The PDK used here is IHP SG13G2 with a modified .lib file: the timing, capacitance and power values were changed, while the .lef, .gds and wire RC files are unchanged. All results below are for the modified .lib, and differ from what the original PDK gives.

==> src/rtl/atanhx_12_hw_inv_if.sv <==
// Operand/result bundle for the atanh approximator: start/x_in into the
// pipeline, valid/y_out out of it.
interface atanhx_12_hw_inv_if #(
    parameter int DWIDTH = 32
) ();
    logic              start;
    logic [DWIDTH-1:0] x_in;
    logic              valid;
    logic [DWIDTH-1:0] y_out;

    modport master (
        output start,
        output x_in,
        input  valid,
        input  y_out
    );

    modport slave (
        input  start,
        input  x_in,
        output valid,
        output y_out
    );
endinterface

==> src/rtl/atanhx_12_hw_inv.sv <==
// Pipelined piecewise-constant float32 atanh(y): classify, 12-way compare, encode, ROM.
// Define ATANHX_SAT_EN to saturate |y|>=1 and infinities to +/-max finite.
module atanhx_12_hw_inv #(
    parameter int                        K              = 12,
    parameter int                        DWIDTH         = 32,
    parameter int                        EXPONENT_WIDTH = 8,
    parameter logic [EXPONENT_WIDTH-1:0] BIAS           = 8'd127
) (
    input  logic                     clk,
    input  logic                     rst,
    atanhx_12_hw_inv_if.slave        bus
);
    localparam int AW = $clog2(K);
    localparam int EW = EXPONENT_WIDTH;
    localparam int MW = DWIDTH - 1 - EW;
    localparam int QW = 12;

    localparam logic [EW-1:0]     E_MAX    = '1;
    localparam logic [EW-1:0]     E_ONE    = 1;
    localparam logic [EW-1:0]     SEG_SPAN = 12;
    localparam logic [EW-1:0]     SMALL_E  = BIAS - SEG_SPAN;
    localparam logic [DWIDTH-1:0] QNAN     = 32'h7FC00000;
    localparam logic [DWIDTH-2:0] INF_MAG  = 31'h7F800000;
    localparam logic [DWIDTH-2:0] MAXF_MAG = 31'h7F7FFFFF;

    // q is |y| scaled by 4096; T[i] is the exclusive upper edge of segment i.
    localparam logic [QW:0] T [K] = '{
        13'd512,  13'd1024, 13'd1536, 13'd2048, 13'd2560, 13'd2816,
        13'd3072, 13'd3328, 13'd3584, 13'd3840, 13'd3968, 13'd4096
    };

    localparam logic [DWIDTH-1:0] ROM [K] = '{
        32'h3D8029F1, 32'h3E424B34, 32'h3EA588E3, 32'h3EF031CF,
        32'h3F22F05A, 32'h3F494467, 32'h3F67B15B, 32'h3F86378B,
        32'h3F9DF55A, 32'h3FC0C8DE, 32'h3FEEB35E, 32'h401B03B0
    };

    // Stage 1: input capture
    logic              s1_v_reg;
    logic [DWIDTH-1:0] s1_x_reg;

    always_ff @(posedge clk) begin
        if (rst) begin
            s1_v_reg <= 1'b0;
            s1_x_reg <= '0;
        end else begin
            s1_v_reg <= bus.start;
            s1_x_reg <= bus.start ? bus.x_in : '0;
        end
    end

    // Stage 2: classification and comparator bank
    logic          s1_sign;
    logic [EW-1:0] s1_e;
    logic [MW-1:0] s1_m;
    logic          m_nz;

    assign s1_sign = s1_x_reg[DWIDTH-1];
    assign s1_e    = s1_x_reg[DWIDTH-2 -: EW];
    assign s1_m    = s1_x_reg[MW-1:0];
    assign m_nz    = |s1_m;

    logic              spec_next;
    logic [DWIDTH-1:0] spec_y_next;
    logic [QW-1:0]     q_next;
    logic [EW-1:0]     sh_next;
    logic [DWIDTH-1:0] inf_res;
    logic [DWIDTH-1:0] ovf_res;
    logic [DWIDTH-1:0] one_res;

`ifdef ATANHX_SAT_EN
    assign inf_res = {s1_sign, MAXF_MAG};
    assign ovf_res = {s1_sign, MAXF_MAG};
    assign one_res = {s1_sign, MAXF_MAG};
`else
    assign inf_res = QNAN;
    assign ovf_res = QNAN;
    assign one_res = {s1_sign, INF_MAG};
`endif

    always_comb begin
        spec_next   = 1'b0;
        spec_y_next = '0;
        q_next      = '0;
        sh_next     = '0;
        if (s1_e == E_MAX) begin
            spec_next   = 1'b1;
            spec_y_next = m_nz ? QNAN : inf_res;
        end else if (s1_e == '0) begin
            spec_next   = 1'b1;
            spec_y_next = {s1_sign, {(DWIDTH-1){1'b0}}};
        end else if ((s1_e > BIAS) || ((s1_e == BIAS) && m_nz)) begin
            spec_next   = 1'b1;
            spec_y_next = ovf_res;
        end else if (s1_e == BIAS) begin
            spec_next   = 1'b1;
            spec_y_next = one_res;
        end else if (s1_e < SMALL_E) begin
            spec_next   = 1'b1;
            spec_y_next = s1_x_reg;
        end else begin
            // Dropping mant[11] first turns a shift of (BIAS-e) into (BIAS-e-1)
            // with identical truncation, keeping q at 12 bits.
            sh_next = BIAS - s1_e - E_ONE;
            q_next  = {1'b1, s1_m[MW-1 -: QW-1]} >> sh_next;
        end
    end

    logic [K-1:0] c_next;

    genvar gi;
    generate
        for (gi = 0; gi < K; gi++) begin : g_cmp
            assign c_next[gi] = ({1'b0, q_next} < T[gi]);
        end
    endgenerate

    logic              s2_v_reg;
    logic              s2_sign_reg;
    logic              s2_spec_reg;
    logic [DWIDTH-1:0] s2_spec_y_reg;
    logic [K-1:0]      s2_c_reg;

    always_ff @(posedge clk) begin
        if (rst) begin
            s2_v_reg      <= 1'b0;
            s2_sign_reg   <= 1'b0;
            s2_spec_reg   <= 1'b0;
            s2_spec_y_reg <= '0;
            s2_c_reg      <= '0;
        end else begin
            s2_v_reg      <= s1_v_reg;
            s2_sign_reg   <= s1_v_reg & s1_sign;
            s2_spec_reg   <= s1_v_reg & spec_next;
            s2_spec_y_reg <= s1_v_reg ? spec_y_next : '0;
            s2_c_reg      <= s1_v_reg ? c_next : '0;
        end
    end

    // Stage 3: priority encoder, lowest set comparator wins
    logic [AW-1:0] a_next;

    always_comb begin
        a_next = AW'(K-1);
        for (int i = K-1; i >= 0; i--) begin
            if (s2_c_reg[i]) begin
                a_next = AW'(i);
            end
        end
    end

    logic              s3_v_reg;
    logic              s3_sign_reg;
    logic              s3_spec_reg;
    logic [DWIDTH-1:0] s3_spec_y_reg;
    logic [AW-1:0]     s3_a_reg;

    always_ff @(posedge clk) begin
        if (rst) begin
            s3_v_reg      <= 1'b0;
            s3_sign_reg   <= 1'b0;
            s3_spec_reg   <= 1'b0;
            s3_spec_y_reg <= '0;
            s3_a_reg      <= '0;
        end else begin
            s3_v_reg      <= s2_v_reg;
            s3_sign_reg   <= s2_v_reg & s2_sign_reg;
            s3_spec_reg   <= s2_v_reg & s2_spec_reg;
            s3_spec_y_reg <= s2_v_reg ? s2_spec_y_reg : '0;
            s3_a_reg      <= s2_v_reg ? a_next : '0;
        end
    end

    // Output register doubles as the registered ROM read
    logic              valid_reg;
    logic [DWIDTH-1:0] y_reg;

    always_ff @(posedge clk) begin
        if (rst) begin
            valid_reg <= 1'b0;
            y_reg     <= '0;
        end else begin
            valid_reg <= s3_v_reg;
            if (!s3_v_reg) begin
                y_reg <= '0;
            end else if (s3_spec_reg) begin
                y_reg <= s3_spec_y_reg;
            end else begin
                y_reg <= {s3_sign_reg, ROM[s3_a_reg][DWIDTH-2:0]};
            end
        end
    end

    assign bus.valid = valid_reg;
    assign bus.y_out = y_reg;

    // Occupancy tracker; only feeds the assertion below
    typedef enum logic {IDLE, BUSY} mode_t;
    mode_t mode_reg;
    mode_t mode_next;

    always_ff @(posedge clk) begin
        if (rst) begin
            mode_reg <= IDLE;
        end else begin
            mode_reg <= mode_next;
        end
    end

    always_comb begin
        mode_next = mode_reg;
        case (mode_reg)
            IDLE: if (s1_v_reg) mode_next = BUSY;
            BUSY: if (!(s1_v_reg || s2_v_reg || s3_v_reg || valid_reg)) mode_next = IDLE;
            default: mode_next = IDLE;
        endcase
    end

    always_ff @(posedge clk) begin
        if (!rst) begin
            assert (mode_reg == BUSY || !(s2_v_reg || s3_v_reg || valid_reg));
        end
    end
endmodule

==> src/flat_wrapper.sv <==
// flat-port wrapper written by rule: the top's interface ports become plain ports
module atanhx_12_hw_inv_flat 
#(
    parameter int                        K              = 12,
    parameter int                        DWIDTH         = 32,
    parameter int                        EXPONENT_WIDTH = 8,
    parameter logic [EXPONENT_WIDTH-1:0] BIAS           = 8'd127
)
  (clk, rst, bus_start, bus_x_in, bus_valid, bus_y_out);
  atanhx_12_hw_inv_if #(.DWIDTH(DWIDTH)) bus_i ();
  input  logic clk;
  input  logic rst;
  input wire logic [$bits(bus_i.start)-1:0] bus_start;
  input wire logic [$bits(bus_i.x_in)-1:0] bus_x_in;
  output wire logic [$bits(bus_i.valid)-1:0] bus_valid;
  output wire logic [$bits(bus_i.y_out)-1:0] bus_y_out;
  assign bus_i.start = bus_start;
  assign bus_i.x_in = bus_x_in;
  assign bus_valid = bus_i.valid;
  assign bus_y_out = bus_i.y_out;
  atanhx_12_hw_inv #(.K(K), .DWIDTH(DWIDTH), .EXPONENT_WIDTH(EXPONENT_WIDTH), .BIAS(BIAS)) u_core (.clk(clk), .rst(rst), .bus(bus_i));
endmodule
==> config.mk <==
export PLATFORM = ihp-sg13g2
export DESIGN_NAME = atanhx_12_hw_inv_flat
export DESIGN_NICKNAME = d
export VERILOG_FILES = /design/src/rtl/atanhx_12_hw_inv_if.sv /design/src/rtl/atanhx_12_hw_inv.sv /design/src/flat_wrapper.sv
export SDC_FILE = /design/constraint.sdc
export NUM_CORES = 1
export LEC_CHECK = 0
export BUFFER_PORTS_ARGS = -buffer_cell sg13g2_buf_2
export CAP_MARGIN = 20
export CORE_UTILIZATION = 51
export DETAILED_ROUTE_END_ITERATION = 10
export LIB_FILES = /design/modified/sg13g2_stdcell_typ_1p20V_25C.lib
export PLACE_DENSITY = 0.87
export SYNTH_ARGS = -nofsm -noshare
export SYNTH_HDL_FRONTEND = slang
export SYNTH_SLANG_ARGS = --single-unit
==> constraint.sdc <==
create_clock -name clk -period 0.95 [get_ports clk]
set_input_delay 0.095 -clock clk [delete_from_list [all_inputs] [get_ports clk]]
set_output_delay 0.095 -clock clk [all_outputs]
set_load 0.02 [all_outputs]
==> ihp-sg13g2_excerpts/config.mk <==
# Excerpt of ihp-sg13g2/config.mk
# A value set with ?= is a default, which the design's own settings replace.
export DONT_USE_CELLS += \
sg13g2_lgcp_1 \
sg13g2_sighold \
sg13g2_slgcp_1 \
sg13g2_dfrbp_2
export IO_PLACER_V ?= Metal2
export IO_PLACER_H ?= Metal3
export MIN_ROUTING_LAYER    ?= Metal2
export MAX_ROUTING_LAYER    ?= Metal5
==> ihp-sg13g2_excerpts/tech.lef <==
# Excerpt of ihp-sg13g2/lef/sg13g2_tech.lef
LAYER Metal2
  TYPE ROUTING ;
  DIRECTION VERTICAL ;
  PITCH 0.48 ;
  WIDTH 0.20 ;
END Metal2
LAYER Metal3
  TYPE ROUTING ;
  DIRECTION HORIZONTAL ;
  PITCH 0.42 ;
  WIDTH 0.20 ;
END Metal3
LAYER Metal4
  TYPE ROUTING ;
  DIRECTION VERTICAL ;
  PITCH 0.48 ;
  WIDTH 0.20 ;
END Metal4
LAYER Metal5
  TYPE ROUTING ;
  DIRECTION HORIZONTAL ;
  PITCH 0.42 ;
  WIDTH 0.20 ;
END Metal5
# Excerpt of ihp-sg13g2/lef/sg13g2_stdcell.lef
SITE CoreSite
  CLASS CORE ;
  SIZE 0.48 BY 3.78 ;
END CoreSite
==> ihp-sg13g2_excerpts/setRC.tcl <==
# Excerpt of ihp-sg13g2/setRC.tcl
# kohm/um and pF/um, for estimates until the routed wires are extracted.
set_layer_rc -layer Metal2 -resistance 2.53519E-03 -capacitance 1.69121E-04
set_layer_rc -layer Metal3 -resistance 1.54329E-03 -capacitance 1.82832E-04
set_layer_rc -layer Metal4 -resistance 6.31424E-04 -capacitance 1.66454E-04
set_layer_rc -layer Metal5 -resistance 6.84051E-04 -capacitance 8.57431E-05
set_wire_rc -signal -resistance 2.07259E-03 -capacitance 1.73072E-04
set_wire_rc -clock -resistance 2.48603E-03 -capacitance 1.44812E-04
==> ihp-sg13g2_excerpts/modified/cells.lib <==
/* modified .lib (not the original values) */
/* Excerpt of the modified library that the flow read. It holds, for a selection of cell families,
   the type with the most total area after synthesis of run 1. It also covers part of the worst
   setup path after synthesis of run 1. Delay tables are given for some arcs of that path, cut to
   the rows and columns near its slews and loads. Further tables are examples, with their first few
   index points only. Everything else is left out. */
/* /design/modified/sg13g2_stdcell_typ_1p20V_25C.lib (modified) */
library (sg13g2_stdcell_typ_1p20V_25C) {
  delay_model : table_lookup;
  capacitive_load_unit (1,pf);
  leakage_power_unit : "1pW";
  time_unit : "1ns";
  voltage_unit : "1V";
  nom_voltage : 1.2;
  power_lut_template (POWER_7x7ds1) {
    variable_1 : input_transition_time;
    variable_2 : total_output_net_capacitance;
  }
  lu_table_template (TIMING_DELAY_7x7ds1) {
    variable_1 : input_net_transition;
    variable_2 : total_output_net_capacitance;
  }
  power_lut_template (passive_POWER_7x1ds1) {
    variable_1 : input_transition_time;
  }
  cell (sg13g2_a21oi_1) {
    area : 9.072;
    cell_leakage_power : 89.2921;
    pin (Y) {
      direction : "output";
      function : "!((A1*A2)+B1)";
      max_capacitance : 0.3;
      timing () {
        related_pin : "A2";
        timing_sense : negative_unate;
        timing_type : combinational;
        cell_fall (TIMING_DELAY_7x7ds1) {
          index_1 ("0.0966, 0.174");
          index_2 ("0.001, 0.0234");
          values ( \
            "0.0659979, 0.159781", \
            "0.0832249, 0.18921" \
          );
        }
      }
      internal_power () {
        related_pin : "B1";
        rise_power (POWER_7x7ds1) {
          index_1 ("0.0186, 0.0966");
          index_2 ("0.001, 0.0234, 0.039");
          values ( \
            "0.00174178, 0.0020893, 0.00205724", \
            "0.00169561, 0.00189601, 0.00193331" \
          );
        }
      }
    }
    pin (A1) {
      direction : "input";
      capacitance : 0.00316462;
    }
    pin (A2) {
      direction : "input";
      capacitance : 0.00320196;
    }
    pin (B1) {
      direction : "input";
      capacitance : 0.0030222;
    }
  }
  cell (sg13g2_and2_1) {
    area : 9.072;
    cell_leakage_power : 105.96;
    pin (X) {
      direction : "output";
      function : "(A*B)";
      max_capacitance : 0.3;
      timing () {
        related_pin : "A";
        timing_sense : positive_unate;
        timing_type : combinational;
        cell_rise (TIMING_DELAY_7x7ds1) {
          index_1 ("0.0186, 0.0966, 0.174");
          index_2 ("0.001, 0.0234, 0.039");
          values ( \
            "0.053038, 0.108066, 0.143028", \
            "0.0787898, 0.134596, 0.169498", \
            "0.0956888, 0.152156, 0.187238" \
          );
        }
      }
      internal_power () {
        related_pin : "B";
        rise_power (POWER_7x7ds1) {
          index_1 ("0.0186, 0.0966, 0.174");
          index_2 ("0.001, 0.0234, 0.039");
          values ( \
            "0.0068338, 0.00718577, 0.00718783", \
            "0.0066182, 0.00693328, 0.00701752", \
            "0.00657892, 0.00684157, 0.00687197" \
          );
        }
      }
    }
    pin (A) {
      direction : "input";
      capacitance : 0.00264426;
    }
    pin (B) {
      direction : "input";
      capacitance : 0.00263756;
    }
  }
  cell (sg13g2_buf_1) {
    area : 7.2576;
    cell_leakage_power : 119.142;
    pin (X) {
      direction : "output";
      function : "A";
      max_capacitance : 0.3;
    }
    pin (A) {
      direction : "input";
      capacitance : 0.00199178;
    }
  }
  cell (sg13g2_buf_8) {
    area : 23.5872;
    pin (X) {
      direction : "output";
      function : "A";
      max_capacitance : 2.4;
      timing () {
        related_pin : "A";
        timing_sense : positive_unate;
        timing_type : combinational;
        cell_rise (TIMING_DELAY_7x7ds1) {
          index_1 ("0.0186, 0.0966, 0.174");
          index_2 ("0.001, 0.1872, 0.312");
          values ( \
            "0.0636923, 0.146731, 0.196739", \
            "0.106793, 0.191172, 0.241011", \
            "0.134835, 0.221452, 0.271183" \
          );
        }
      }
    }
    pin (A) {
      direction : "input";
      capacitance : 0.00753789;
    }
  }
  cell (sg13g2_dfrbpq_1) {
    area : 48.9888;
    cell_leakage_power : 260.363;
    pin (Q) {
      direction : "output";
      function : "IQ";
      max_capacitance : 0.3;
      timing () {
        related_pin : "CLK";
        timing_sense : non_unate;
        timing_type : rising_edge;
        cell_rise (TIMING_DELAY_7x7ds1) {
          index_1 ("0.0186, 0.0966");
          index_2 ("0.001, 0.0234");
          values ( \
            "0.198516, 0.281376", \
            "0.246231, 0.329822" \
          );
        }
      }
    }
    pin (CLK) {
      direction : "input";
      capacitance : 0.00232653;
      internal_power () {
        rise_power (passive_POWER_7x1ds1) {
          index_1 ("0.0186, 0.0966");
          values ( \
            "0.00563387, 0.00543685" \
          );
        }
      }
    }
    pin (D) {
      direction : "input";
      capacitance : 0.00119248;
    }
    pin (RESET_B) {
      direction : "input";
      capacitance : 0.00427279;
    }
    ff (IQ,IQN) {
      clear : "RESET_B'";
      clocked_on : "CLK";
      next_state : "D";
    }
  }
  cell (sg13g2_inv_1) {
    area : 5.4432;
    cell_leakage_power : 32.7617;
    pin (Y) {
      direction : "output";
      function : "!(A)";
      max_capacitance : 0.3;
      timing () {
        related_pin : "A";
        timing_sense : negative_unate;
        timing_type : combinational;
        cell_rise (TIMING_DELAY_7x7ds1) {
          index_1 ("0.0186, 0.0966, 0.174");
          index_2 ("0.001, 0.0234, 0.039");
          values ( \
            "0.0232381, 0.0959335, 0.144795", \
            "0.0450117, 0.143938, 0.194746", \
            "0.055889, 0.181964, 0.238698" \
          );
        }
      }
    }
    pin (A) {
      direction : "input";
      capacitance : 0.0031542;
    }
  }
  cell (sg13g2_mux2_1) {
    area : 18.144;
    cell_leakage_power : 197.071;
    pin (X) {
      direction : "output";
      function : "(!S*A0)+(S*A1)";
      max_capacitance : 0.3;
      timing () {
        related_pin : "A0";
        timing_sense : positive_unate;
        timing_type : combinational;
        cell_rise (TIMING_DELAY_7x7ds1) {
          index_1 ("0.0186, 0.0966, 0.174");
          index_2 ("0.001, 0.0234");
          values ( \
            "0.0629876, 0.119291", \
            "0.0913016, 0.14787", \
            "0.110569, 0.16785" \
          );
        }
      }
    }
    pin (A0) {
      direction : "input";
      capacitance : 0.00258591;
    }
    pin (A1) {
      direction : "input";
      capacitance : 0.00268269;
    }
    pin (S) {
      direction : "input";
      capacitance : 0.00469679;
    }
  }
  cell (sg13g2_nand2b_1) {
    area : 9.072;
    cell_leakage_power : 79.7432;
    pin (Y) {
      direction : "output";
      function : "!(!A_N*B)";
      max_capacitance : 0.3;
    }
    pin (A_N) {
      direction : "input";
      capacitance : 0.00271304;
    }
    pin (B) {
      direction : "input";
      capacitance : 0.0036607;
    }
  }
  cell (sg13g2_nand3b_1) {
    area : 12.7008;
    pin (Y) {
      direction : "output";
      function : "!(!A_N*B*C)";
      max_capacitance : 0.3;
      timing () {
        related_pin : "B";
        timing_sense : negative_unate;
        timing_type : combinational;
        cell_fall (TIMING_DELAY_7x7ds1) {
          index_1 ("0.0186, 0.0966");
          index_2 ("0.001, 0.0234, 0.039");
          values ( \
            "0.0494837, 0.16933, 0.251456", \
            "0.0713046, 0.198826, 0.28136" \
          );
        }
      }
    }
    pin (A_N) {
      direction : "input";
      capacitance : 0.0026893;
    }
    pin (B) {
      direction : "input";
      capacitance : 0.00359744;
    }
    pin (C) {
      direction : "input";
      capacitance : 0.00361771;
    }
  }
  cell (sg13g2_nor2_1) {
    area : 7.2576;
    cell_leakage_power : 52.2418;
    pin (Y) {
      direction : "output";
      function : "!(A+B)";
      max_capacitance : 0.3;
    }
    pin (A) {
      direction : "input";
      capacitance : 0.00270621;
    }
    pin (B) {
      direction : "input";
      capacitance : 0.00259796;
    }
  }
  cell (sg13g2_nor4_1) {
    area : 10.8864;
    pin (Y) {
      direction : "output";
      function : "!(A+B+C+D)";
      max_capacitance : 0.3;
      timing () {
        related_pin : "C";
        timing_sense : negative_unate;
        timing_type : combinational;
        cell_rise (TIMING_DELAY_7x7ds1) {
          index_1 ("0.0186, 0.0966, 0.174");
          index_2 ("0.001, 0.0234");
          values ( \
            "0.0878683, 0.328093", \
            "0.109409, 0.351348", \
            "0.124692, 0.373381" \
          );
        }
      }
    }
    pin (A) {
      direction : "input";
      capacitance : 0.00265821;
    }
    pin (B) {
      direction : "input";
      capacitance : 0.00267267;
    }
    pin (C) {
      direction : "input";
      capacitance : 0.00264537;
    }
    pin (D) {
      direction : "input";
      capacitance : 0.00252101;
    }
  }
  cell (sg13g2_o21ai_1) {
    area : 9.072;
    cell_leakage_power : 79.7832;
    pin (Y) {
      direction : "output";
      function : "!((A1+A2)*B1)";
      max_capacitance : 0.3;
      timing () {
        related_pin : "A1";
        timing_sense : negative_unate;
        timing_type : combinational;
        cell_rise (TIMING_DELAY_7x7ds1) {
          index_1 ("0.0186, 0.0966");
          index_2 ("0.001, 0.0234, 0.039");
          values ( \
            "0.0655047, 0.219154, 0.324364", \
            "0.0934413, 0.250911, 0.356399" \
          );
        }
      }
    }
    pin (A1) {
      direction : "input";
      capacitance : 0.00310183;
    }
    pin (A2) {
      direction : "input";
      capacitance : 0.00307335;
    }
    pin (B1) {
      direction : "input";
      capacitance : 0.00295286;
    }
  }
  cell (sg13g2_or2_1) {
    area : 9.072;
    cell_leakage_power : 87.3202;
    pin (X) {
      direction : "output";
      function : "(A+B)";
      max_capacitance : 0.3;
      timing () {
        related_pin : "A";
        timing_sense : positive_unate;
        timing_type : combinational;
        cell_rise (TIMING_DELAY_7x7ds1) {
          index_1 ("0.0186, 0.0966");
          index_2 ("0.001, 0.0234");
          values ( \
            "0.054112, 0.117447", \
            "0.0897892, 0.153627" \
          );
        }
      }
    }
    pin (A) {
      direction : "input";
      capacitance : 0.0025675;
    }
    pin (B) {
      direction : "input";
      capacitance : 0.002389;
    }
  }
  cell (sg13g2_tiehi) {
    area : 7.2576;
    cell_leakage_power : 45.8722;
    pin (L_HI) {
      direction : "output";
      function : "1";
    }
  }
  cell (sg13g2_xnor2_1) {
    area : 14.5152;
    cell_leakage_power : 138.285;
    pin (Y) {
      direction : "output";
      function : "!(A^B)";
      max_capacitance : 0.3;
      timing () {
        related_pin : "A";
        timing_sense : non_unate;
        timing_type : combinational;
        cell_rise (TIMING_DELAY_7x7ds1) {
          index_1 ("0.0186, 0.0966");
          index_2 ("0.001, 0.0234");
          values ( \
            "0.0598357, 0.205057", \
            "0.0901316, 0.240441" \
          );
        }
      }
    }
    pin (A) {
      direction : "input";
      capacitance : 0.00556557;
    }
    pin (B) {
      direction : "input";
      capacitance : 0.00503743;
    }
  }
}
# results with the modified .lib
# --- The excerpt's cells in the synthesized netlist of run 1 ---
synth_cells_by_type:
  columns: ["cell_type", "count", "area_um2"]
  rows:
  - ["dfrbpq_1", 151, 7397.3]
  - ["and2_1", 95, 861.8]
  - ["a21oi_1", 43, 390.1]
  - ["nor2_1", 30, 217.7]
  - ["o21ai_1", 21, 190.5]
  - ["buf_1", 18, 130.6]
  - ["nand2b_1", 14, 127.0]
  - ["nor4_1", 11, 119.8]
  - ["inv_1", 21, 114.3]
  - ["buf_8", 4, 94.3]
  - ["mux2_1", 4, 72.6]
  - ["or2_1", 5, 45.4]
  - ["xnor2_1", 3, 43.5]
  - ["nand3b_1", 3, 38.1]
  - ["tiehi", 1, 7.3]
  - ["other types (19)", 93, 999.5]
  - ["total", 517, 10849.9]

# --- Cell delays on the worst setup path before layout of run 1 ---
# No wires, ideal clock.
synth_path_start:
  kind: "register -> register"
  launch_clk_at_ns: 0.0000
synth_arcs:
  columns: ["cell_type", "arc", "edge_in_out", "input_slew_ns", "load_pF", "cell_delay_ns", "t_out_ns"]
  rows:
  - ["dfrbpq_1", "CLK -> Q", "rise -> rise", 0.0000, 0.0077, 0.2117, 0.2117]
  - ["buf_8", "A -> X", "rise -> rise", 0.0543, 0.0210, 0.0924, 0.3041]
  - ["buf_4", "A -> X", "rise -> rise", 0.0292, 0.0304, 0.1147, 0.4188]
  - ["nand3b_1", "B -> Y", "rise -> fall", 0.0541, 0.0029, 0.0699, 0.4887]
  - ["a21o_1", "A2 -> X", "fall -> fall", 0.0518, 0.0075, 0.1207, 0.6094]
  - ["nor4_1", "C -> Y", "fall -> rise", 0.0388, 0.0032, 0.1176, 0.7270]
  - ["a21oi_1", "A2 -> Y", "rise -> fall", 0.1096, 0.0012, 0.0698, 0.7968]
synth_path_end:
  arrival_ns: 0.7968
  t_required_ns: 0.7920
  setup_slack_ns: -0.0048

# results with the modified .lib
==> results of run 1 <==
## area by class of cell
type	instances	area, um^2	area share, %
sequential	151	7420	46.3
multi-input combinational	314	3260	20.3
tie	151	1100	6.84
timing repair buffer	220	2550	15.9
inverter	21	122	0.759
clock buffer	58	1590	9.89
## cell usage after synthesis (2+ instances only)
cell / instances
a21o_1: 10
a21oi_1: 43
a221oi_1: 9
a22oi_1: 5
and2_1: 95
and3_1: 3
and4_1: 2
buf_1: 18
buf_2: 6
buf_4: 2
buf_8: 4
dfrbpq_1: 151
inv_1: 21
mux2_1: 4
nand2_1: 15
nand2b_1: 14
nand3_1: 5
nand3b_1: 3
nor2_1: 30
nor2_2: 2
nor2b_1: 13
nor3_1: 12
nor4_1: 11
o21ai_1: 21
or2_1: 5
or3_1: 3
xnor2_1: 3
## tightest hold or removal path: cells and delay by family
kind	cells	cell delay, ns
buf+inv	2	0.16
simple gates	2	0.14
## cells by family after synthesis
group	after synthesis	synth area share, %
XOR/XNOR	4	0.535
AND/OR/NAND/NOR	217	18.3
AO/OA/AOI/OAI	89	8.36
buffers and inverters	51	3.90
other	1	0.0669
flip-flops	151	68.2
multiplexers	4	0.669
## through the flow
| stage | hold slack, ns | TNS, ns | total power, mW | worst slack, ns |
|---|---|---|---|---|
| 2_1_floorplan | 0.180 | 0 | 4.74 | 0.0108 |
| 3_3_place_gp | 0.251 | -0.510 | 4.84 | -0.0585 |
| 3_5_place_dp | 0.254 | -2.50 | 4.86 | -0.118 |
| 4_1_cts | 0.00677 | -1.28 | 9.78 | -0.0666 |
| 5_1_grt | 0.00697 | -5.84 | 10.2 | -0.175 |
| 6_report | 0.0293 | -2.22 | 9.77 | -0.114 |
## metal layers
metal | global-route usage [%] | wire [um] | part of all wire (%) | vias up
Metal5 | 0 | 0 | 0 | -
Metal4 | 0.465 | 1810 | 8.4 | 0
Metal3 | 10.7 | 7940 | 37 | 270
Metal2 | 22.7 | 11700 | 55 | 2184
Metal1 | - | - | - | 2477
## final timing paths
kind                       startpoint                  endpoint  slack, ns
max                u_core.s3_a_reg[3]       u_core.bus.y_out[3]      -0.11
min reg2reg  u_core.s2_spec_y_reg[29]  u_core.s3_spec_y_reg[29]       0.30
min                         bus_start       u_core.s1_x_reg[13]       0.03
max reg2reg        u_core.s3_a_reg[3]       u_core.bus.y_out[3]      -0.11
## power by group through the flow
| stage | registers [mW] | clock network [mW] | logic, mW |
|---|---|---|---|
| 2_1_floorplan | 4.52 | 0 | 0.215 |
| 3_3_place_gp | 4.53 | 0 | 0.311 |
| 3_5_place_dp | 4.53 | 0 | 0.327 |
| 4_1_cts | 4.50 | 4.87 | 0.404 |
| 5_1_grt | 4.51 | 5.18 | 0.519 |
| 6_report | 4.50 | 4.80 | 0.464 |
## repair_timing
item / in CTS / in global routing
gates resized for setup: 47 / 53
setup buffers: 8 / 41
setup endpoints to repair: 77 / 73
pin swaps: 22 / 36
hold buffers: 34 / 0
hold endpoints to repair: 33 / 0
==> flow_summary.json, run 1 <==
{
  "outcome": "finished, violations left",
  "violations": "max-fanout violations, negative setup slack",
  "peakVddDrop_v": 0.00858,
  "slew_viol_final": 0,
  "drv_fanout": 1,
  "vias": 4931,
  "start_kind": "flip-flop",
  "wl_per_cell_um": 23.5,
  "pwr-share-clk_pct": 49.1,
  "worst_setup_path_end_kind": "flip-flop",
  "rsz0062_at_grt": "true",
  "synth_top_area_share_pct": 68.2,
  "maxCapViolations": 0,
  "cts_tree": "built",
  "cts.path.max_buffers": 3,
  "synth_seq_cells": 151,
  "numPortBuffers": 67,
  "required_ns": 1.19,
  "ys_types": 34,
  "start_util_pct": 51.9,
  "gp_congestion": 0.508,
  "synth_flop_cell": "dfrbpq_1",
  "fp.dieArea_um2": 32700,
  "grt_usage_pct": 8.08,
  "num_io_pins": 68,
  "grt_max_degree": 17,
  "fp.dieW_um": 181,
  "final_util_pct": 76.7,
  "fill_cells": 766,
  "num_rows": 38,
  "power_density_nw_per_um2": 609,
  "post-route-drc-count": 0,
  "grt_pass1_vias": 4696,
  "dpl.cell_count": 792,
  "relSlewSlack_pct": 92.2,
  "num_antenna_cells": 0,
  "vias_per_cell": 5.39,
  "path_buf_inv": 3,
  "hold_violations": 0,
  "fin_skew_ns": 0.00370,
  "p_switching_mw": 2.22,
  "fmax_mhz": 940,
  "setup_viol": 60,
  "syn_area_um2": 10900,
  "clk_pin_slew_ns": 0.03,
  "reg2regPathDepth": 7,
  "cp.arrival_ns": 1.30,
  "max_stage_delay_ns": 0.30,
  "postLayoutCellArea_um2": 16000,
  "coreArea_um2": 20900,
  "cp_max_fo": 5,
  "final_cells": 915,
  "min_path_type": "in2reg",
  "p_leak_nw": 369,
  "drt-initial-drc-count": 423,
  "root_buffer": "buf_8",
  "cp.depth": 7,
  "p_comb_share_pct": 4.8,
  "postSynthAreaPerCell_um2": 21.0,
  "nets": 943,
  "finalCritPeriodShare_pct": 112,
  "nWellTaps": 0,
  "ys_seq_area_share_pct": 68.2,
  "yosysTopAreaCell": "dfrbpq_1",
  "drive_above_1_share_pct": 26.2,
  "syn_to_final_growth_pct": 47.7,
  "dieHeight_um": 181,
  "antenna_found_initial": 0,
  "ant_nets": 0,
  "critPathSlowestCell": "dfrbpq_2",
  "wirelength_mm": 21.5,
  "tightest_slew_ns": 0.195,
  "power.internal_mw": 7.54,
  "crit_type": "reg2reg",
  "cts_buffers": 49,
  "whs_path_depth": 4,
  "most-common-layout-cells": "151 x tiehi, 138 x dfrbpq_1, 103 x buf_2",
  "dr.pass1.iters": 5,
  "worst_path_most_repeated_cell": "buf_2",
  "grt_pass1_wl_mm": 30.5,
  "grt_overflow": 0,
  "cts.sinks": 151,
  "ys_warn_count": 1,
  "placed_cell_area_um2": 13000,
  "timing.final.ws_setup_ns": -0.114,
  "clock_latency_ns": 0.40,
  "syn_inst": 517,
  "final_common_cell": "tiehi",
  "p_seq_share_pct": 46.1,
  "path_cells": "buf_2 > nand2b_1 > nand3_1 > buf_2 > buf_1 > a22oi_1 > nor2_1",
  "cts_max_level": 5,
  "cp_top_family": "buffers and inverters",
  "dp_hpwl_mm": 13.4,
  "netSwitchingFraction_pct": 22.8,
  "synthTopCellsByArea": "dfrbpq_1 68%, and2_1 7.9%, a21oi_1 3.6%",
  "layout_min_cycle_time_ns": 1.06
}
No activity file was read; power rests on OpenSTA's default activity.
==> inputs of run 2 (changes only) <==
--- a/config.mk
+++ b/config.mk
@@ -11,6 +11,7 @@
 export DETAILED_ROUTE_END_ITERATION = 10
 export LIB_FILES = /design/modified/sg13g2_stdcell_typ_1p20V_25C.lib
 export PLACE_DENSITY = 0.87
+export SKIP_CTS_REPAIR_TIMING = 1
 export SYNTH_ARGS = -nofsm -noshare
 export SYNTH_HDL_FRONTEND = slang
 export SYNTH_SLANG_ARGS = --single-unit
# results with the modified .lib
==> run 2 against run 1 <==
Non-clock buffer count shrank 12. Clock skew rose by 0.0092 ns. Fmax is 0.71% higher. The run still ends with max-fanout violations, negative setup slack unresolved. Utilization decreased by 1.2 points. Count of clock-buffer cells in the layout stayed put. Global-route usage decreased by 0.51 points.
==> flow_summary.json, run 2 (synthesis gave the netlist of run 1 again) <==
{
  "r2r-end": "u_core.s2_c_reg[2]",
  "fin_hold_ws_ns": 0.00156,
  "dieHeight_um": 181,
  "drt-initial-drc-count": 419,
  "syn_to_final_growth_pct": 45.3,
  "grt_max_degree": 17,
  "root_buffer": "buf_8",
  "vias": 4928,
  "drv_fanout": 1,
  "clock_latency_ns": 0.41,
  "clk_pin_slew_ns": 0.03,
  "final_common_cell": "tiehi",
  "hold_violations": 0,
  "cts_max_level": 5,
  "final_cells": 903,
  "post-route-drc-count": 0,
  "coreArea_um2": 20900,
  "pre_cts_ws_ns": -0.118,
  "cp.arrival_ns": 1.30,
  "nWellTaps": 0,
  "cts.path.max_buffers": 3,
  "maxCapViolations": 0,
  "relSlewSlack_pct": 90.7,
  "p_seq_share_pct": 46.1,
  "num_io_pins": 68,
  "vias_per_cell": 5.46,
  "gp_congestion": 0.508,
  "ant_nets": 0,
  "most-common-layout-cells": "151 x tiehi, 138 x dfrbpq_1, 98 x buf_2",
  "nets": 931,
  "wirelength_mm": 20.6,
  "grt_pass1_wl_mm": 28.6,
  "start_kind": "flip-flop",
  "dr.pass1.iters": 5,
  "cp_max_fo": 5,
  "grt_usage_pct": 7.57,
  "grt_pass1_vias": 4538,
  "violations": "max-fanout violations, negative setup slack",
  "crit_start": "u_core.s1_x_reg[23]",
  "num_antenna_cells": 0,
  "fp.dieW_um": 181,
  "endpoint": "u_core.s2_c_reg[2]",
  "pwr-share-clk_pct": 49.4,
  "tightest_slew_ns": 0.232,
  "required_ns": 1.20,
  "p_switching_mw": 2.24,
  "cts.sinks": 151,
  "r2r-start": "u_core.s1_x_reg[23]",
  "finalCritPeriodShare_pct": 111,
  "drive_above_1_share_pct": 24.8,
  "reg2reg_slack_ns": -0.11,
  "num_rows": 38,
  "setup_viol": 51,
  "reg2regPathDepth": 6,
  "netSwitchingFraction_pct": 22.9,
  "fp.dieArea_um2": 32700,
  "fin_skew_ns": 0.0129,
  "crit_type": "reg2reg",
  "power_mw": 9.77,
  "min_path_type": "in2reg",
  "power.internal_mw": 7.53,
  "fmax_mhz": 946,
  "dp_hpwl_mm": 13.4,
  "cts_tree": "built",
  "antenna_found_initial": 0,
  "dpl.cell_count": 792,
  "fill_cells": 790,
  "p_comb_share_pct": 4.6,
  "rsz0062_at_grt": "true",
  "timing.final.ws_setup_ns": -0.107,
  "p_leak_nw": 374,
  "grt_overflow": 0,
  "cts_buffers": 49,
  "layout_min_cycle_time_ns": 1.06,
  "slew_viol_final": 0,
  "power_density_nw_per_um2": 620,
  "start_util_pct": 51.9,
  "outcome": "finished, violations left",
  "numPortBuffers": 67,
  "wl_per_cell_um": 22.8,
  "peakVddDrop_v": 0.0169,
  "worst_setup_path_end_kind": "flip-flop"
}
[run 2: stage by stage]
stage | setup TNS [ns] | utilization (%) | area [um^2]
after floorplan | 0 | - | 11900
after global placement | -0.510 | 62.4 | 13000
after detailed placement | -2.50 | 62.4 | 13000
after CTS | -4.47 | 69.9 | 14600
after global routing | -5.98 | 75.5 | 15800
final | -3.21 | 75.5 | 15800
[run 2: cell type report]
class                      instances  area (um^2)  area share [%]
inverter                          21          118           0.748
multi-input combinational        314         3220            20.4
clock buffer                      58         1590            10.1
tie                              151         1100            6.95
sequential                       151         7420            47.1
timing repair buffer             208         2330            14.8
[run 2: power groups by stage]
stage,registers [mW],clock network [mW],logic [mW]
floorplan,4.52,0,0.215
global placement,4.53,0,0.311
detailed placement,4.53,0,0.327
CTS,4.49,4.87,0.330
global route,4.51,5.20,0.500
finish,4.50,4.82,0.446
[run 2: how the worst min path moves through the flow]
stage	startpoint	end	depth (start not counted)
2_1_floorplan	bus_x_in[0]	u_core.s1_x_reg[0]	1
3_3_place_gp	bus_x_in[25]	u_core.s1_x_reg[25]	2
3_5_place_dp	bus_x_in[15]	u_core.s1_x_reg[15]	2
4_1_cts	bus_x_in[27]	u_core.s1_x_reg[27]	2
5_1_grt	bus_start	u_core.s1_x_reg[13]	4
6_report	rst	u_core.s3_a_reg[1]	4
[run 2: layer usage]
layer / GRT usage, % / routed length [um] / up-vias
Metal1: - / - / 2456
Metal2: 20.6 / 11100 / 2194
Metal3: 10.7 / 7650 / 271
Metal4: 0.232 / 1770 / 7
Metal5: 0 / 24 / -
[run 2: critical path: stages (launching register included)]
cell	delay, ns
dfrbpq_2	0.27
buf_2	0.12
buf_8	0.09
nand3b_1	0.10
a21o_1	0.14
nor4_2	0.11
a21oi_1	0.08
==> inputs of run 3 (changes only) <==
--- a/config.mk
+++ b/config.mk
@@ -15,3 +15,4 @@
 export SYNTH_ARGS = -nofsm -noshare
 export SYNTH_HDL_FRONTEND = slang
 export SYNTH_SLANG_ARGS = --single-unit
+export TNS_END_PERCENT = 20
# results with the modified .lib
==> run 3 against run 2 <==
The run still ends with max-fanout violations, negative setup slack unresolved. Count of clock-buffer cells in the layout did not move. Sequential share of layout area up 0.21 points. Design area is 0.45% lower. Flip-flop and latch count is the same. Routed wire length shrank 1.4%. Critical endpoint is now u_core.s2_spec_y_reg[16]. Non-clock buffer count decreased by 5. Fmax about the same.
==> flow_summary.json, run 3 (synthesis gave the netlist of run 1 again) <==
{
  "outcome": "finished, violations left",
  "violations": "max-fanout violations, negative setup slack",
  "cp_max_fo": 6,
  "most-common-layout-cells": "151 x tiehi, 138 x dfrbpq_1, 96 x buf_2",
  "required_ns": 1.20,
  "clock_latency_ns": 0.41,
  "setup_viol": 57,
  "pre_cts_ws_ns": -0.118,
  "dr.pass1.iters": 4,
  "gp_congestion": 0.508,
  "finalCritPeriodShare_pct": 111,
  "cts_buffers": 49,
  "drive_above_1_share_pct": 24.3,
  "multi_input_area_um2": 3200,
  "hold_violations": 0,
  "root_buffer": "buf_8",
  "postLayoutCellArea_um2": 15700,
  "numPortBuffers": 67,
  "maxCapViolations": 0,
  "start_util_pct": 51.9,
  "drv_fanout": 1,
  "drt-initial-drc-count": 338,
  "clk_pin_slew_ns": 0.03,
  "num_rows": 38,
  "start_kind": "flip-flop",
  "nWellTaps": 0,
  "worst_setup_path_end_kind": "flip-flop",
  "ff_latch_area_um2": 7420,
  "fp.dieArea_um2": 32700,
  "peakVddDrop_v": 0.0985,
  "vias_per_cell": 5.39,
  "wirelength_mm": 20.3,
  "crit_type": "reg2reg",
  "fin_skew_ns": 0.0133,
  "coreArea_um2": 20900,
  "cts.sinks": 151,
  "fmax_mhz": 946,
  "cp.arrival_ns": 1.31,
  "dp_hpwl_mm": 13.4,
  "ant_nets": 0,
  "antenna_found_initial": 0,
  "num_io_pins": 68,
  "num_antenna_cells": 0,
  "rsz0062_at_grt": "true",
  "fin_hold_ws_ns": 0.00778,
  "final_util_pct": 75.1,
  "dpl.cell_count": 792,
  "grt_pass1_wl_mm": 28.6,
  "grt_pass1_vias": 4538,
  "min_path_type": "in2reg",
  "grt_max_degree": 17,
  "fp.dieW_um": 181,
  "p_leak_nw": 374,
  "wl_per_cell_um": 22.6,
  "nets": 926,
  "grt_overflow": 0,
  "layout_min_cycle_time_ns": 1.06,
  "cts_tree": "built",
  "cts_max_level": 5,
  "syn_to_final_growth_pct": 44.7,
  "grt_usage_pct": 7.57,
  "dieHeight_um": 181,
  "vias": 4840,
  "power_mw": 9.77,
  "relSlewSlack_pct": 90.9,
  "tightest_slew_ns": 0.228,
  "placed_cell_area_um2": 13000,
  "cts.path.max_buffers": 3,
  "fill_cells": 807,
  "timing.final.ws_setup_ns": -0.107,
  "final_common_cell": "tiehi",
  "post-route-drc-count": 0,
  "power_density_nw_per_um2": 622,
  "slew_viol_final": 0,
  "final_cells": 898,
  "fin_setup_tns_ns": -3.10
}
-- run 3: cell types whose count changed in the layout (fill, tap and decap cells not counted), sizes merged --
cell / before / now
buf: 234 / 229
-- run 3: path summary, 6_finish.rpt --
kind | startpoint | endpoint | slack [ns] | depth (start not counted)
worst max-delay path | u_core.s1_x_reg[24] | u_core.s2_spec_y_reg[16] | -0.11 | 5
worst min-delay path | rst | u_core.s3_a_reg[1] | 0.008 | 4
worst max register to register | u_core.s1_x_reg[24] | u_core.s2_spec_y_reg[16] | -0.11 | 5
worst min register to register | u_core.s2_spec_y_reg[10] | u_core.s3_spec_y_reg[10] | 0.29 | 1
-- run 3: layout make-up --
| class | instances | share of cell area (%) |
|---|---|---|
| multi-input combinational | 314 | 20.4 |
| tie | 151 | 6.98 |
| inverter | 21 | 0.763 |
| sequential | 151 | 47.3 |
| timing repair buffer | 203 | 14.5 |
| clock buffer | 58 | 10.1 |
-- run 3: report_power, final --
group	total (mW)	switching (mW)	internal, mW
Sequential	4.50	0.0469	4.46
Combinational	0.442	0.257	0.185
Clock	4.82	1.93	2.89
Total	9.77	2.23	7.53
-- run 3: metal layers --
| metal | routed length (um) | share of wire [%] | up-vias | global-route usage, % |
|---|---|---|---|---|
| Metal1 | - | - | 2452 | - |
| Metal2 | 11200 | 55 | 2154 | 20.6 |
| Metal3 | 7660 | 38 | 230 | 10.7 |
| Metal4 | 1390 | 6.9 | 4 | 0.232 |
| Metal5 | 19 | 0.094 | - | 0 |
-- run 3: worst max-delay path, cell delays in order (launching register included) --
cell      delay, ns
dfrbpq_2       0.30
nor4_2         0.05
a21o_1         0.11
nor3_2         0.21
buf_8          0.16
and2_1         0.08
